<file path="src/rtl/sched_pkg.sv">
// Shared types for the warp scheduler: opcode constants,
// the push FSM state encoding and the warp id type.
package sched_pkg;

  localparam logic [3:0] OP_NOP    = 4'd0;
  localparam logic [3:0] OP_LD     = 4'd1;
  localparam logic [3:0] OP_ST     = 4'd2;
  localparam logic [3:0] OP_ALU_LO = 4'd3;
  localparam logic [3:0] OP_ALU_HI = 4'd7;
  localparam logic [3:0] OP_MMUL   = 4'd8;
  localparam logic [3:0] OP_HALT   = 4'd15;

  typedef enum logic [1:0] {
    IDLE,
    PUSH,
    WAIT
  } push_state_t;

  typedef logic [1:0] warp_id_t;

  typedef enum logic [2:0] {
    CL_NOP,
    CL_LD,
    CL_ST,
    CL_ALU,
    CL_MMUL,
    CL_HALT
  } op_class_t;

  // Unlisted opcodes fall through to NOP.
  function automatic op_class_t classify(
    input logic [3:0] op
  );
    op_class_t c;
    c = CL_NOP;
    unique case (1'b1)
      (op == OP_LD):   c = CL_LD;
      (op == OP_ST):   c = CL_ST;
      (op >= OP_ALU_LO && op <= OP_ALU_HI):
                       c = CL_ALU;
      (op == OP_MMUL): c = CL_MMUL;
      (op == OP_HALT): c = CL_HALT;
      default:         c = CL_NOP;
    endcase
    return c;
  endfunction

endpackage

</file>
<file path="src/rtl/push_sequencer.sv">
// Matmul push FSM: PUSH_LEN FIFO reads, then hold
// push_en until the push unit reports completion.
module push_sequencer
  import sched_pkg::*;
#(
  parameter int PUSH_LEN = 4
) (
  input  logic clk,
  input  logic reset,
  input  logic start,
  input  logic matmul_done,
  output logic idle,
  output logic fifo_read_en,
  output logic push_en
);

  localparam int RC_W =
    (PUSH_LEN > 1) ? $clog2(PUSH_LEN) : 1;
  localparam logic [RC_W-1:0] RC_LAST =
    RC_W'(PUSH_LEN - 1);

  push_state_t     state_q, state_d;
  logic [RC_W-1:0] rd_cnt_q, rd_cnt_d;
  logic            rd_en_q, rd_en_d;
  logic            push_q, push_d;

  // Next state, read counter and registered strobes.
  always_comb begin
    state_d  = state_q;
    rd_cnt_d = rd_cnt_q;
    unique case (state_q)
      IDLE: begin
        if (start) begin
          state_d  = PUSH;
          rd_cnt_d = '0;
        end
      end
      PUSH: begin
        if (rd_cnt_q == RC_LAST) begin
          state_d  = WAIT;
          rd_cnt_d = '0;
        end else begin
          rd_cnt_d = rd_cnt_q + RC_W'(1);
        end
      end
      WAIT: begin
        if (matmul_done) state_d = IDLE;
      end
      default: begin
        state_d  = IDLE;
        rd_cnt_d = '0;
      end
    endcase
    rd_en_d = (state_d == PUSH);
    push_d  = (state_d != IDLE);
  end

  // FSM state and its decoded outputs.
  always_ff @(posedge clk) begin
    if (!reset) begin
      state_q  <= IDLE;
      rd_cnt_q <= '0;
      rd_en_q  <= 1'b0;
      push_q   <= 1'b0;
    end else begin
      state_q  <= state_d;
      rd_cnt_q <= rd_cnt_d;
      rd_en_q  <= rd_en_d;
      push_q   <= push_d;
    end
  end

  assign idle         = (state_q == IDLE);
  assign fifo_read_en = rd_en_q;
  assign push_en      = push_q;

endmodule

</file>
<file path="src/rtl/warp_issue_controller.sv">
// Per-cycle issue sequencer for the warp scheduler.
// Optional: define PERF_COUNTERS_EN for issue/stall counters.
module warp_issue_controller
  import sched_pkg::*;
#(
  parameter int FIFO_DEPTH = 8,
  parameter int PUSH_LEN   = 4,
  parameter int CNT_W      = $clog2(FIFO_DEPTH + 1)
) (
  input  logic       clk,
  input  logic       reset,
  input  logic       instr_valid,
  input  logic [1:0] instr_warp,
  input  logic [3:0] opcode,
  input  logic [3:0] target_reg,
  input  logic [3:0] threads_mask,
  input  logic       matmul_done,
  output logic       instr_accept,
  output logic       buffer_write_en,
  output logic [3:0] pc_update_en,
  output logic       busy_en,
  output logic [3:0] threads_mask_busy,
  output logic       fifo_write_en,
  output logic [3:0] fifo_write_reg,
  output logic       fifo_read_en,
  output logic       push_en,
  output logic       stall,
  output logic [3:0] halted
`ifdef PERF_COUNTERS_EN
  ,
  output logic [15:0] issue_count,
  output logic [15:0] stall_count
`endif
);

  op_class_t        cls;
  warp_id_t         warp;
  logic             active;
  logic             stall_cond;
  logic             acc;
  logic             seq_idle;
  logic [3:0]       warp_oh;
  logic [CNT_W-1:0] fifo_count_q, fifo_count_d;
  logic [3:0]       halted_q, halted_d;

  assign cls     = classify(opcode);
  assign warp    = instr_warp;
  assign warp_oh = 4'b0001 << warp;

  // An instruction is live only out of reset and for a running warp.
  assign active = reset & instr_valid & ~halted_q[warp];

  // Resource checks; a same-cycle push read is not credited.
  always_comb begin
    stall_cond = 1'b0;
    unique case (1'b1)
      (cls == CL_LD):
        stall_cond = (fifo_count_q == CNT_W'(FIFO_DEPTH));
      (cls == CL_MMUL):
        stall_cond = !seq_idle ||
                     (fifo_count_q < CNT_W'(PUSH_LEN));
      default: stall_cond = 1'b0;
    endcase
  end

  assign acc   = active & ~stall_cond;
  assign stall = active & stall_cond;

  // Issue strobes for the accepted instruction.
  always_comb begin
    instr_accept      = 1'b0;
    buffer_write_en   = 1'b0;
    pc_update_en      = 4'b0;
    busy_en           = 1'b0;
    threads_mask_busy = 4'b0;
    fifo_write_en     = 1'b0;
    fifo_write_reg    = 4'b0;
    if (acc) begin
      instr_accept    = 1'b1;
      buffer_write_en = 1'b1;
      if (cls != CL_HALT) pc_update_en = warp_oh;
      if (cls == CL_LD || cls == CL_ST) begin
        busy_en           = 1'b1;
        threads_mask_busy = threads_mask;
      end
      if (cls == CL_LD) begin
        fifo_write_en  = 1'b1;
        fifo_write_reg = target_reg;
      end
    end
  end

  push_sequencer #(
    .PUSH_LEN(PUSH_LEN)
  ) u_push_seq (
    .clk         (clk),
    .reset       (reset),
    .start       (acc && (cls == CL_MMUL)),
    .matmul_done (matmul_done),
    .idle        (seq_idle),
    .fifo_read_en(fifo_read_en),
    .push_en     (push_en)
  );

  // FIFO occupancy and sticky halt flags.
  always_comb begin
    fifo_count_d = fifo_count_q;
    unique case ({fifo_write_en, fifo_read_en})
      2'b10:   fifo_count_d = fifo_count_q + CNT_W'(1);
      2'b01:   fifo_count_d = fifo_count_q - CNT_W'(1);
      default: fifo_count_d = fifo_count_q;
    endcase
    halted_d = halted_q;
    if (acc && (cls == CL_HALT)) halted_d = halted_q | warp_oh;
  end

  // Occupancy and halt state registers.
  always_ff @(posedge clk) begin
    if (!reset) begin
      fifo_count_q <= '0;
      halted_q     <= 4'b0;
    end else begin
      fifo_count_q <= fifo_count_d;
      halted_q     <= halted_d;
    end
  end

  assign halted = halted_q;

`ifdef PERF_COUNTERS_EN
  logic [15:0] issue_cnt_q, issue_cnt_d;
  logic [15:0] stall_cnt_q, stall_cnt_d;

  // Saturating issue and stall counters.
  always_comb begin
    issue_cnt_d = issue_cnt_q;
    stall_cnt_d = stall_cnt_q;
    if (acc && issue_cnt_q != 16'hFFFF)
      issue_cnt_d = issue_cnt_q + 16'd1;
    if (stall && stall_cnt_q != 16'hFFFF)
      stall_cnt_d = stall_cnt_q + 16'd1;
  end

  // Counter registers.
  always_ff @(posedge clk) begin
    if (!reset) begin
      issue_cnt_q <= 16'd0;
      stall_cnt_q <= 16'd0;
    end else begin
      issue_cnt_q <= issue_cnt_d;
      stall_cnt_q <= stall_cnt_d;
    end
  end

  assign issue_count = issue_cnt_q;
  assign stall_count = stall_cnt_q;
`endif

endmodule

</file>
<file path="config.mk">
export PLATFORM = asap7
export DESIGN_NAME = warp_issue_controller
export DESIGN_NICKNAME = d
export VERILOG_FILES = /design/src/rtl/sched_pkg.sv /design/src/rtl/push_sequencer.sv /design/src/rtl/warp_issue_controller.sv
export SDC_FILE = /design/constraint.sdc
export NUM_CORES = 1
export LEC_CHECK = 0
export ABC_AREA = 0
export ABC_CLOCK_PERIOD_IN_PS = 715
export BUFFER_PORTS_ARGS = -buffer_cell BUFx3_ASAP7_75t_R
export CORE_MARGIN = 1
export CORE_UTILIZATION = 49
export CORNER = BC
export CTS_BUF_LIST = BUFx4_ASAP7_75t_R
export CTS_CLUSTER_DIAMETER = 50
export DETAILED_ROUTE_END_ITERATION = 8
export PLACE_DENSITY = 0.79
export SLEW_MARGIN = 10
export SYNTH_ARGS = -nofsm -noshare
export SYNTH_HDL_FRONTEND = slang
export SYNTH_SLANG_ARGS = --single-unit
</file>
<file path="constraint.sdc">
# times in ps, capacitances in fF
create_clock -name clk -period 715 [get_ports clk]
set_clock_uncertainty 20 [all_clocks]
set_input_delay 71.5 -clock clk [delete_from_list [all_inputs] [get_ports clk]]
set_output_delay 71.5 -clock clk [all_outputs]
set_load 3 [all_outputs]
</file>
==> impl_metrics.tcl, run 1 <==
set metrics [dict create \
    status "finished, final reports clean" \
    crit_required_ps 624 \
    synthCells 122 \
    cts_resized 0 \
    path_delay_family "simple AND/OR/NAND/NOR gates" \
    detail_route.first_pass.iterations 3 \
    ys.warnings.count 1 \
    synth.avg_cell_area_sq_um 0.113 \
    worstPathCellList "BUFx3 -> INVx1 -> OA211x2 -> OR3x2 -> NOR2x2 -> AND3x1 -> AND2x4 -> BUFx3" \
    powerDensity_mw_per_mm2 3440 \
    remaining_drc_errors 0 \
    routed_via_density 5.94 \
    nets 181 \
    grt_pass1_wl_um 463 \
    critPathLaunch "instr_warp[0]" \
    place_congestion 0.481 \
    initial_utilization_pct 51.3 \
    grt_max_degree 16 \
    ioPinCount 41 \
    synth.cell_area_sq_um 13.8 \
    die_area_sq_um 53.4 \
    worst-path-buf-inv 3 \
    power.total_w 0.0000629 \
    r2r_start "fifo_count_q[0]" \
    cts-root-buf "BUFx4" \
    ys_types 27 \
    gr-total-overflow 0 \
    worst_pin_slew_ps 51.0 \
    hp-class "reg2reg" \
    first_global_vias 1150 \
    stdcell_area_sq_um 18.3 \
    drv_cap 0 \
    syn_to_final_growth_pct 32.7 \
    fillers 163 \
    cts.path.max_buffers 2 \
    end_kind "output pin" \
    place_area_sq_um 17.9 \
    p_leak_nw 13.2 \
    report.final.slew_viol_count 0 \
    arrival_ps 247 \
    wl_um 283 \
    track_usage_pct 6.79 \
    crit_path_start_kind "input port" \
    ir_worst_vdd_v 0.00140 \
    hpwlAfterDp_um 238 \
    min_period_over_period_pct 47.3 \
    cts_tree "built" \
    min_from "halted[1]" \
    period_needed_ps 338 \
    max_freq_mhz 2960 \
    io_buffers 40 \
    synth-seq-cells 13 \
    cts_setup_buffers 0 \
    die_y_um 7.31 \
    ff_latch_area_sq_um 3.79 \
    multiInputGateArea_sq_um 8.57 \
    path_class "in2out" \
    dpl.cell_count 195 \
    num_vias 1182 \
    max_stage_delay_ps 34 \
    report.final.hold_viol_count 0 \
    num_rows 19 \
    rsz0062_at_grt "false" \
    cp_common_cell "BUFx3" \
    worstSkewPairLatency_ps 37 \
    core_sq_um 26.9 \
    cts_inserted_buffers 3 \
    critPathMaxFanout 9 \
    ant_nets 0 \
    num_antenna_cells 0 \
    cts_max_level 1 \
    setup_viol 0 \
    slowest_stage "AND3x1" \
    relSlewSlack_pct 84.1 \
    clock-sinks 13 \
    fin_cells 199 \
    drtIter0Drc 41 \
    syn_nets 141 \
    fin_setup_tns_ps 0 \
    fp.dieW_um 7.31 \
    drive_gt1_share_pct 47.2 \
    ys_seq_area_share_pct 27.5 \
    hold_buffers 0 \
    clkSlewWorstSetupHoldPaths_ps 13 \
    wl_per_cell_um 1.42 \
]
registers in the layout, indices dropped and copies added, names as in the netlist:
name / cells
fifo_count_q: 4
u_push_seq.fifo_read_en: 1
u_push_seq.rd_cnt_q: 2
halted: 4
u_push_seq.push_en: 1
u_push_seq.state_q: 1
cell usage in the layout, fill, tap and decap left out:
master,count
OA21x2,5
NAND2x1,8
AND3x1,13
XOR2x2,2
AND2x2,9
AOI21x1,2
AND2x4,4
NOR2x2,1
OR4x1,4
AND4x1,5
AO32x1,1
INVx1,21
OR4x2,2
DFFHQNx1,13
OAI21x1,2
BUFx3,40
AND4x2,3
OAI22x1,1
OR3x1,4
NOR3x1,1
NOR2x1,3
OR2x2,1
OR3x2,1
AO21x1,6
FAx1,1
BUFx4,4
OA211x2,4
routing by layer:
metal	global-route usage, %	up-vias	wire length (um)
M6	0	0	0
M3	13.6	76	129
M2	15.0	594	107
M4	1.95	22	29
M1	-	490	-
M7	0	-	0
M5	2.49	0	16
worst paths after layout:
check	endpoint	slack, ps	cells after the start
worst min-delay path	halted[1]	29	2
worst min register to register	halted[1]	29	2
worst max-delay path	threads_mask_busy[0]	377	8
worst max register to register	fifo_count_q[2]	453	10
layout make-up:
| class | instances | area share (%) |
|---|---|---|
| tap | 38 | 6.06 |
| clock buffer | 4 | 2.23 |
| sequential | 13 | 20.7 |
| timing repair buffer | 40 | 19.1 |
| multi-input combinational | 83 | 46.9 |
| inverter | 21 | 5.02 |
stage by stage:
step	hold slack [ps]	utilization, %	setup WS (ps)
floorplan	29.9	-	399
global placement	28.3	66.6	380
detailed placement	28.2	66.6	376
CTS	28.9	68.1	376
global route	30.1	68.1	370
finish	28.9	68.1	377
tightest hold or removal path, stage by stage (launching register included):
cell and delay (ps):
DFFHQNx1 35, INVx1 9, OA21x2 17
report_power, final:
group          internal (W)  switching (W)  total [W]
clock             0.0000133     0.00000919  0.0000225
combinational    0.00000605     0.00000619  0.0000123
sequential        0.0000279    0.000000279  0.0000281
total             0.0000472      0.0000157  0.0000629
synth_stat cells:
cell | n | area (sq um)
FAx1 | 1 | 0.204
AND2x2 | 9 | 0.787
INVx1 | 21 | 0.919
NAND2x1 | 8 | 0.700
NOR3x1 | 1 | 0.160
AND4x1 | 5 | 0.510
OAI22x1 | 1 | 0.146
OR4x1 | 4 | 0.408
OA21x2 | 5 | 0.510
BUFx6f | 2 | 0.292
BUFx2 | 3 | 0.219
NOR2x1 | 3 | 0.262
AOI21x1 | 2 | 0.233
DFFHQNx1 | 13 | 3.79
OR3x2 | 1 | 0.102
OR3x1 | 4 | 0.350
AO32x1 | 1 | 0.117
XOR2x2 | 2 | 0.321
OA211x2 | 4 | 0.467
AND2x4 | 4 | 0.583
OR2x2 | 1 | 0.0875
NOR2x2 | 1 | 0.146
AND4x2 | 3 | 0.350
AND3x1 | 13 | 1.14
AO21x1 | 6 | 0.525
OAI21x1 | 2 | 0.233
OR4x2 | 2 | 0.233
kinds of logic after synthesis:
logic type	count (synthesis)	share of synthesized area [%]
flops	13	27.5
fa+ha+maj	1	1.48
compound gates	21	16.2
xor+xnor	2	2.33
simple gates	59	42.2
buf+inv	26	10.4
(Power assumes the default switching activity.)
==> run 2: changes to the inputs <==
--- a/config.mk
+++ b/config.mk
@@ -5,8 +5,8 @@
 export SDC_FILE = /design/constraint.sdc
 export NUM_CORES = 1
 export LEC_CHECK = 0
-export ABC_AREA = 0
-export ABC_CLOCK_PERIOD_IN_PS = 715
+export ABC_AREA = 1
+export ABC_CLOCK_PERIOD_IN_PS = 350
 export BUFFER_PORTS_ARGS = -buffer_cell BUFx3_ASAP7_75t_R
 export CORE_MARGIN = 1
 export CORE_UTILIZATION = 49
@@ -14,7 +14,7 @@
 export CTS_BUF_LIST = BUFx4_ASAP7_75t_R
 export CTS_CLUSTER_DIAMETER = 50
 export DETAILED_ROUTE_END_ITERATION = 8
-export PLACE_DENSITY = 0.79
+export PLACE_DENSITY = 0.78
 export SLEW_MARGIN = 10
 export SYNTH_ARGS = -nofsm -noshare
 export SYNTH_HDL_FRONTEND = slang
==> constraint.sdc (replaced) <==
# times in ps, capacitances in fF
create_clock -name clk -period 350 [get_ports clk]
set_clock_uncertainty 20 [all_clocks]
set_input_delay 35 -clock clk [delete_from_list [all_inputs] [get_ports clk]]
set_output_delay 35 -clock clk [all_outputs]
set_load 3 [all_outputs]
==> run 2 against run 1 <==
- hold slack got worse by 22 ps
- clock power is 100% higher
- combinational power grew 110%
- via count shrank 1.7%
==> impl_metrics.tcl, run 2 <==
set metrics [dict create \
    die_area_sq_um 57.0 \
    min_period_over_period_pct 80.7 \
    hpwlAfterDp_um 248 \
    r2r_start "u_push_seq.fifo_read_en" \
    synth_top_area_cell "DFFHQNx1" \
    critPathLaunch "u_push_seq.fifo_read_en" \
    io_buffers 40 \
    crit_path_start_kind "register" \
    synth_top_area_share_pct 25.1 \
    remaining_drc_errors 0 \
    route.m3.wl_um 119 \
    synthArstFlopShare_pct 0 \
    clock-sinks 13 \
    die_y_um 7.55 \
    synth_top_flop_cell "DFFHQNx1" \
    hp-class "in2reg" \
    place_congestion 0.465 \
    m2Wirelength_um 122 \
    worst_pin_slew_ps 60.1 \
    cts_inserted_buffers 3 \
    initial_utilization_pct 50.8 \
    r2r_end "fifo_count_q[2]" \
    fp.dieW_um 7.55 \
    synth-seq-cells 13 \
    drtIter0Drc 20 \
    yosysMostFrequentCell "INVx1" \
    power_frac_clock_pct 35.7 \
    setup_viol 0 \
    grt_max_degree 12 \
    worstSkewPairLatency_ps 36 \
    syn_to_final_growth_pct 30.5 \
    clkSlewWorstSetupHoldPaths_ps 13 \
    num_antenna_cells 0 \
    ff2ff_path_depth 12 \
    fillers 172 \
    fin_setup_tns_ps 0 \
    slowest_stage "DFFHQNx1" \
    period_needed_ps 283 \
    drive_gt1_share_pct 47.4 \
    report.final.hold_viol_count 0 \
    path_class "reg2reg" \
    grt_pass1_wl_um 490 \
    crit_required_ps 366 \
    ir_worst_vdd_v 0.00387 \
    ant_nets 0 \
    cp_common_cell "NAND2x2" \
    endpoint "fifo_count_q[2]" \
    num_rows 20 \
    power.internal_w 0.0000958 \
    powerDensity_mw_per_mm2 6550 \
    cts_tree "built" \
    first_global_vias 1147 \
    synth.area.top_cells "DFFHQNx1 25%, NOR2x1 7.5%, AND2x2 6.9%, INVx1 6.4%, AOI21x1 6.2%" \
    num_vias 1162 \
    max_stage_delay_ps 58 \
    synth.cell_area_sq_um 15.1 \
    rsz0062_at_grt "false" \
    cts.path.max_buffers 2 \
    cts_resized 0 \
    detail_route.first_pass.iterations 2 \
    max_freq_mhz 3540 \
    relSlewSlack_pct 81.2 \
    dpl.cell_count 208 \
    synthCells 132 \
    end_kind "register" \
    ioPinCount 41 \
    synth.avg_cell_area_sq_um 0.114 \
    report.final.slew_viol_count 0 \
    wl_per_cell_um 1.33 \
    syn_nets 151 \
    switching_share_pct 25.8 \
    m4_length_um 26 \
    layout_commonest_cell "BUFx3" \
    status "finished, final reports clean" \
    switchingPower_w 0.0000332 \
    fin_cells 213 \
    nets 193 \
    cts-root-buf "BUFx4" \
    track_usage_pct 6.52 \
    routed_via_density 5.46 \
    pwr-share-comb_pct 19.8 \
    worstPathCellList "AND2x4 -> NAND2x2 -> NAND2x2 -> NAND2x2 -> NOR2x2 -> AOI21x1 -> FAx1 -> INVx1 -> OAI21x1 -> NAND2x1 -> AND2x2 -> NOR2x1" \
    gr-total-overflow 0 \
    arrival_ps 298 \
    wl_um 283 \
    ys_types 26 \
    core_sq_um 29.7 \
    p_leak_nw 13.8 \
    seq_power_share_pct 44.5 \
    ys.warnings.count 1 \
    rrSetupSlack_ps 67 \
    final_cell_mix "40 x BUFx3, 22 x INVx1, 13 x NOR2x1, 13 x DFFHQNx1, 12 x AND2x2" \
    cts_max_level 1 \
    drv_cap 0 \
    synth_commonest_cells "22 x INVx1, 13 x DFFHQNx1, 13 x NOR2x1, 12 x AND2x2, 10 x NAND2x1" \
    ys_seq_area_share_pct 25.1 \
    critPathMaxFanout 11 \
]
-- run 2: worst min path at each step --
stage	startpoint	endpoint	depth (start not counted)	slack [ps]
after floorplan	u_push_seq.rd_cnt_q[1]	u_push_seq.rd_cnt_q[1]	1	19
after global placement	u_push_seq.rd_cnt_q[1]	u_push_seq.rd_cnt_q[1]	1	20
after detailed placement	u_push_seq.rd_cnt_q[1]	u_push_seq.rd_cnt_q[1]	1	20
after CTS	matmul_done	u_push_seq.state_q[1]	5	7
after global routing	matmul_done	u_push_seq.state_q[1]	5	7
final	matmul_done	u_push_seq.state_q[1]	5	7
-- run 2: power groups by stage --
stage	combinational, W	sequential, W	clock, W
after floorplan	0.0000170	0.0000591	0
after global placement	0.0000251	0.0000593	0
after detailed placement	0.0000254	0.0000593	0
after CTS	0.0000257	0.0000575	0.0000466
after global routing	0.0000266	0.0000575	0.0000489
final	0.0000256	0.0000575	0.0000460
-- run 2: kinds of logic after synthesis --
logic type / Yosys count / share of synthesized area, %
adder cells (fa/ha/maj): 1 / 1.35
flip-flops: 13 / 25.1
buffers and inverters: 30 / 11.9
AO/OA/AOI/OAI: 24 / 17.5
AND/OR/NAND/NOR: 64 / 44.2
-- run 2: area by class of cell --
class / count / area (sq um) / area share (%)
multi-input cells: 89 / 9.52 / 48.3
flip-flops and latches: 13 / 3.79 / 19.2
repair buffers: 41 / 3.57 / 18.1
inverters: 26 / 1.25 / 6.36
well taps: 40 / 1.17 / 5.92
clock buffers: 4 / 0.408 / 2.07
-- run 2: repair_timing --
action                                 in CTS  in global routing
hold buffers                                1                  0
setup buffers                               0                  0
endpoints found under the hold margin       7                  0
-- run 2: per-layer routing --
layer	global-route usage, %	vias up	share of wire [%]
M7	0	-	0
M6	0	0	0
M5	1.98	0	4.9
M4	2.52	19	9.2
M3	11.3	74	42
M2	16.3	577	43
M1	-	492	-
-- run 2: stage by stage --
| step | hold WS, ps | area, sq um | setup WS (ps) | total power (W) | util [%] |
|---|---|---|---|---|---|
| after detailed placement | 20.2 | 19.2 | 61.7 | 0.0000847 | 64.7 |
| after global routing | 7.48 | 19.7 | 55.5 | 0.000133 | 66.3 |
| after CTS | 6.89 | 19.7 | 67.2 | 0.000130 | 66.3 |
| after floorplan | 18.7 | 15.1 | 76.8 | 0.0000761 | - |
| after global placement | 19.7 | 19.2 | 66.7 | 0.0000844 | 64.7 |
| final | 6.63 | 19.7 | 67.5 | 0.000129 | 66.3 |
-- run 2: worst max-delay path: cells and delay by family (launching register included) --
kind                     cells  cell delay [ps]
flip-flops                   1               58
buffers and inverters        1               15
adder cells (fa/ha/maj)      1               31
AO/OA/AOI/OAI                2               43
AND/OR/NAND/NOR              8              112
==> run 3: changes to the inputs <==
--- a/config.mk
+++ b/config.mk
@@ -6,7 +6,7 @@
 export NUM_CORES = 1
 export LEC_CHECK = 0
 export ABC_AREA = 1
-export ABC_CLOCK_PERIOD_IN_PS = 350
+export ABC_CLOCK_PERIOD_IN_PS = 270
 export BUFFER_PORTS_ARGS = -buffer_cell BUFx3_ASAP7_75t_R
 export CORE_MARGIN = 1
 export CORE_UTILIZATION = 49
==> constraint.sdc (replaced) <==
# times in ps, capacitances in fF
create_clock -name clk -period 270 [get_ports clk]
set_clock_uncertainty 20 [all_clocks]
set_input_delay 27 -clock clk [delete_from_list [all_inputs] [get_ports clk]]
set_output_delay 27 -clock clk [all_outputs]
set_load 3 [all_outputs]
==> run 3 against run 2 <==
- the flow now finishes with violations (negative hold slack)
- sequential power increased by 29%
- sequential share of layout area decreased by 0.67 points
- routed wire length increased by 4.6%
- combinational power increased by 39%
- non-clock buffer count increased by 9
- hold slack got worse by 6.6 ps
- critical path type is now reg2out
- largest cell class unchanged
==> impl_metrics.tcl, run 3 (synthesis results as in run 2) <==
set metrics [dict create \
    die_area_sq_um 57.0 \
    arrival_ps 216 \
    max_freq_mhz 3800 \
    syn_to_final_growth_pct 35.7 \
    track_usage_pct 6.75 \
    m4_length_um 32 \
    crit_required_ps 223 \
    clock-sinks 13 \
    num_rows 20 \
    num_vias 1194 \
    fin_setup_tns_ps 0 \
    clkSlewWorstSetupHoldPaths_ps 13 \
    hpwlAfterDp_um 250 \
    grt_max_degree 11 \
    cts.path.max_buffers 2 \
    num_antenna_cells 0 \
    drtIter0Drc 9 \
    gr-total-overflow 0 \
    path_class "reg2out" \
    detail_route.first_pass.iterations 2 \
    rsz0062_at_grt "false" \
    worstSkewPairLatency_ps 36 \
    wl_per_cell_um 1.33 \
    remaining_drc_errors 0 \
    hold_slack_ps -0.0162 \
    nets 202 \
    period_needed_ps 263 \
    min_to "fifo_count_q[3]" \
    hold_depth 4 \
    drive_gt1_share_pct 51.1 \
    io_buffers 40 \
    ir_worst_vdd_v 0.00453 \
    setup_viol 0 \
    ioPinCount 41 \
    drv_cap 0 \
    m2Wirelength_um 99 \
    cts_max_level 1 \
    routed_via_density 5.38 \
    layout_commonest_cell "BUFx3" \
    initial_utilization_pct 50.8 \
    wl_um 296 \
    place_congestion 0.501 \
    fp.dieW_um 7.55 \
    relSlewSlack_pct 84.7 \
    cts_inserted_buffers 3 \
    hp-class "in2reg" \
    powerDensity_mw_per_mm2 8280 \
    ff2ff_path_depth 13 \
    r2r_end "fifo_count_q[2]" \
    cts_tree "built" \
    final_cell_mix "47 x BUFx3, 21 x INVx1, 13 x NOR2x1" \
    power.total_w 0.000170 \
    min_from "reset" \
    ant_nets 0 \
    die_y_um 7.55 \
    cts-root-buf "BUFx4" \
    route.m3.wl_um 143 \
    worst_pin_slew_ps 48.9 \
    core_sq_um 29.7 \
    rrSetupSlack_ps 37 \
    critPathMaxFanout 5 \
    end_kind "output pin" \
    first_global_vias 1251 \
    violations "negative hold slack" \
    min_period_over_period_pct 97.4 \
    r2r_start "fifo_count_q[3]" \
    p_leak_nw 14.8 \
    report.final.hold_viol_count 1 \
    status "complete, but fails checks" \
    crit_path_start_kind "register" \
    fillers 185 \
    grt_pass1_wl_um 516 \
    report.final.slew_viol_count 0 \
]
## run 3: changes by cell type in the layout (fill, tap and decap cells not counted)
cell	before	now
DFFHQNx1	13	12
INVx1	22	21
DFFHQNx2	0	1
BUFx3	40	47
BUFx2	1	3
INVx2	3	4
## run 3: worst max path at each step
stage / from / endpoint / slack [ps] / cells past startpoint
after floorplan: fifo_count_q[2] / fifo_count_q[2] / 1 / 12
after global placement: fifo_count_q[2] / fifo_count_q[2] / 31 / 12
after detailed placement: fifo_count_q[2] / fifo_count_q[2] / 28 / 12
after CTS: fifo_count_q[2] / threads_mask_busy[1] / 3 / 8
after global routing: fifo_count_q[3] / threads_mask_busy[1] / 0.3 / 9
final: fifo_count_q[3] / threads_mask_busy[1] / 7 / 9
## run 3: area by class of cell
class | instances | area [sq um] | share of cell area (%)
Multi-Input combinational cell | 89 | 9.52 | 46.4
Inverter | 26 | 1.27 | 6.19
Tap cell | 40 | 1.17 | 5.69
Clock buffer | 4 | 0.408 | 1.99
Sequential cell | 13 | 3.81 | 18.6
Timing Repair Buffer | 50 | 4.33 | 21.1
## run 3: layer usage
metal  part of all wire [%]  up-vias  global-route usage, %
M7                        0        -                      0
M4                       11       19                   2.66
M2                       33      596                   13.0
M3                       48       69                   14.0
M6                        0        0                      0
M1                        -      510                      -
M5                      6.8        0                   3.30
## run 3: report_power, final
group | internal, W | total (W) | switching [W]
sequential | 0.0000737 | 0.0000742 | 0.000000566
clock | 0.0000353 | 0.0000601 | 0.0000248
combinational | 0.0000168 | 0.0000355 | 0.0000187
total | 0.000126 | 0.000170 | 0.0000440
## run 3: what timing repair did
action,in CTS,in global routing
hold buffers,3,0
setup buffers,0,4
endpoints found under the hold margin,9,0
gates resized for setup,0,1
setup endpoints to repair,0,8
## run 3: worst max-delay path, cell delays in order, from the launching register on
cell and delay (ps):
DFFHQNx1 43, INVx2 8, NAND2x1 11, NOR2x1 11, NAND2x1 17, NAND2x2 11, OR5x1 35, INVx2 11
AND2x2 15, BUFx3 14
## run 3: per-stage QoR
stage / utilization [%] / std cells / worst slack (ps) / hold WS (ps) / instance area (sq um)
after detailed placement: 65.6 / 211 / 27.8 / 20.8 / 19.5
after global routing: 68.9 / 222 / 0.281 / 1.15 / 20.5
after floorplan: - / 132 / 1.34 / 18.7 / 15.1
final: 68.9 / 222 / 7.15 / -0.0162 / 20.5
after global placement: 65.6 / 211 / 31.3 / 20.5 / 19.5
after CTS: 67.7 / 218 / 2.66 / 0.716 / 20.1
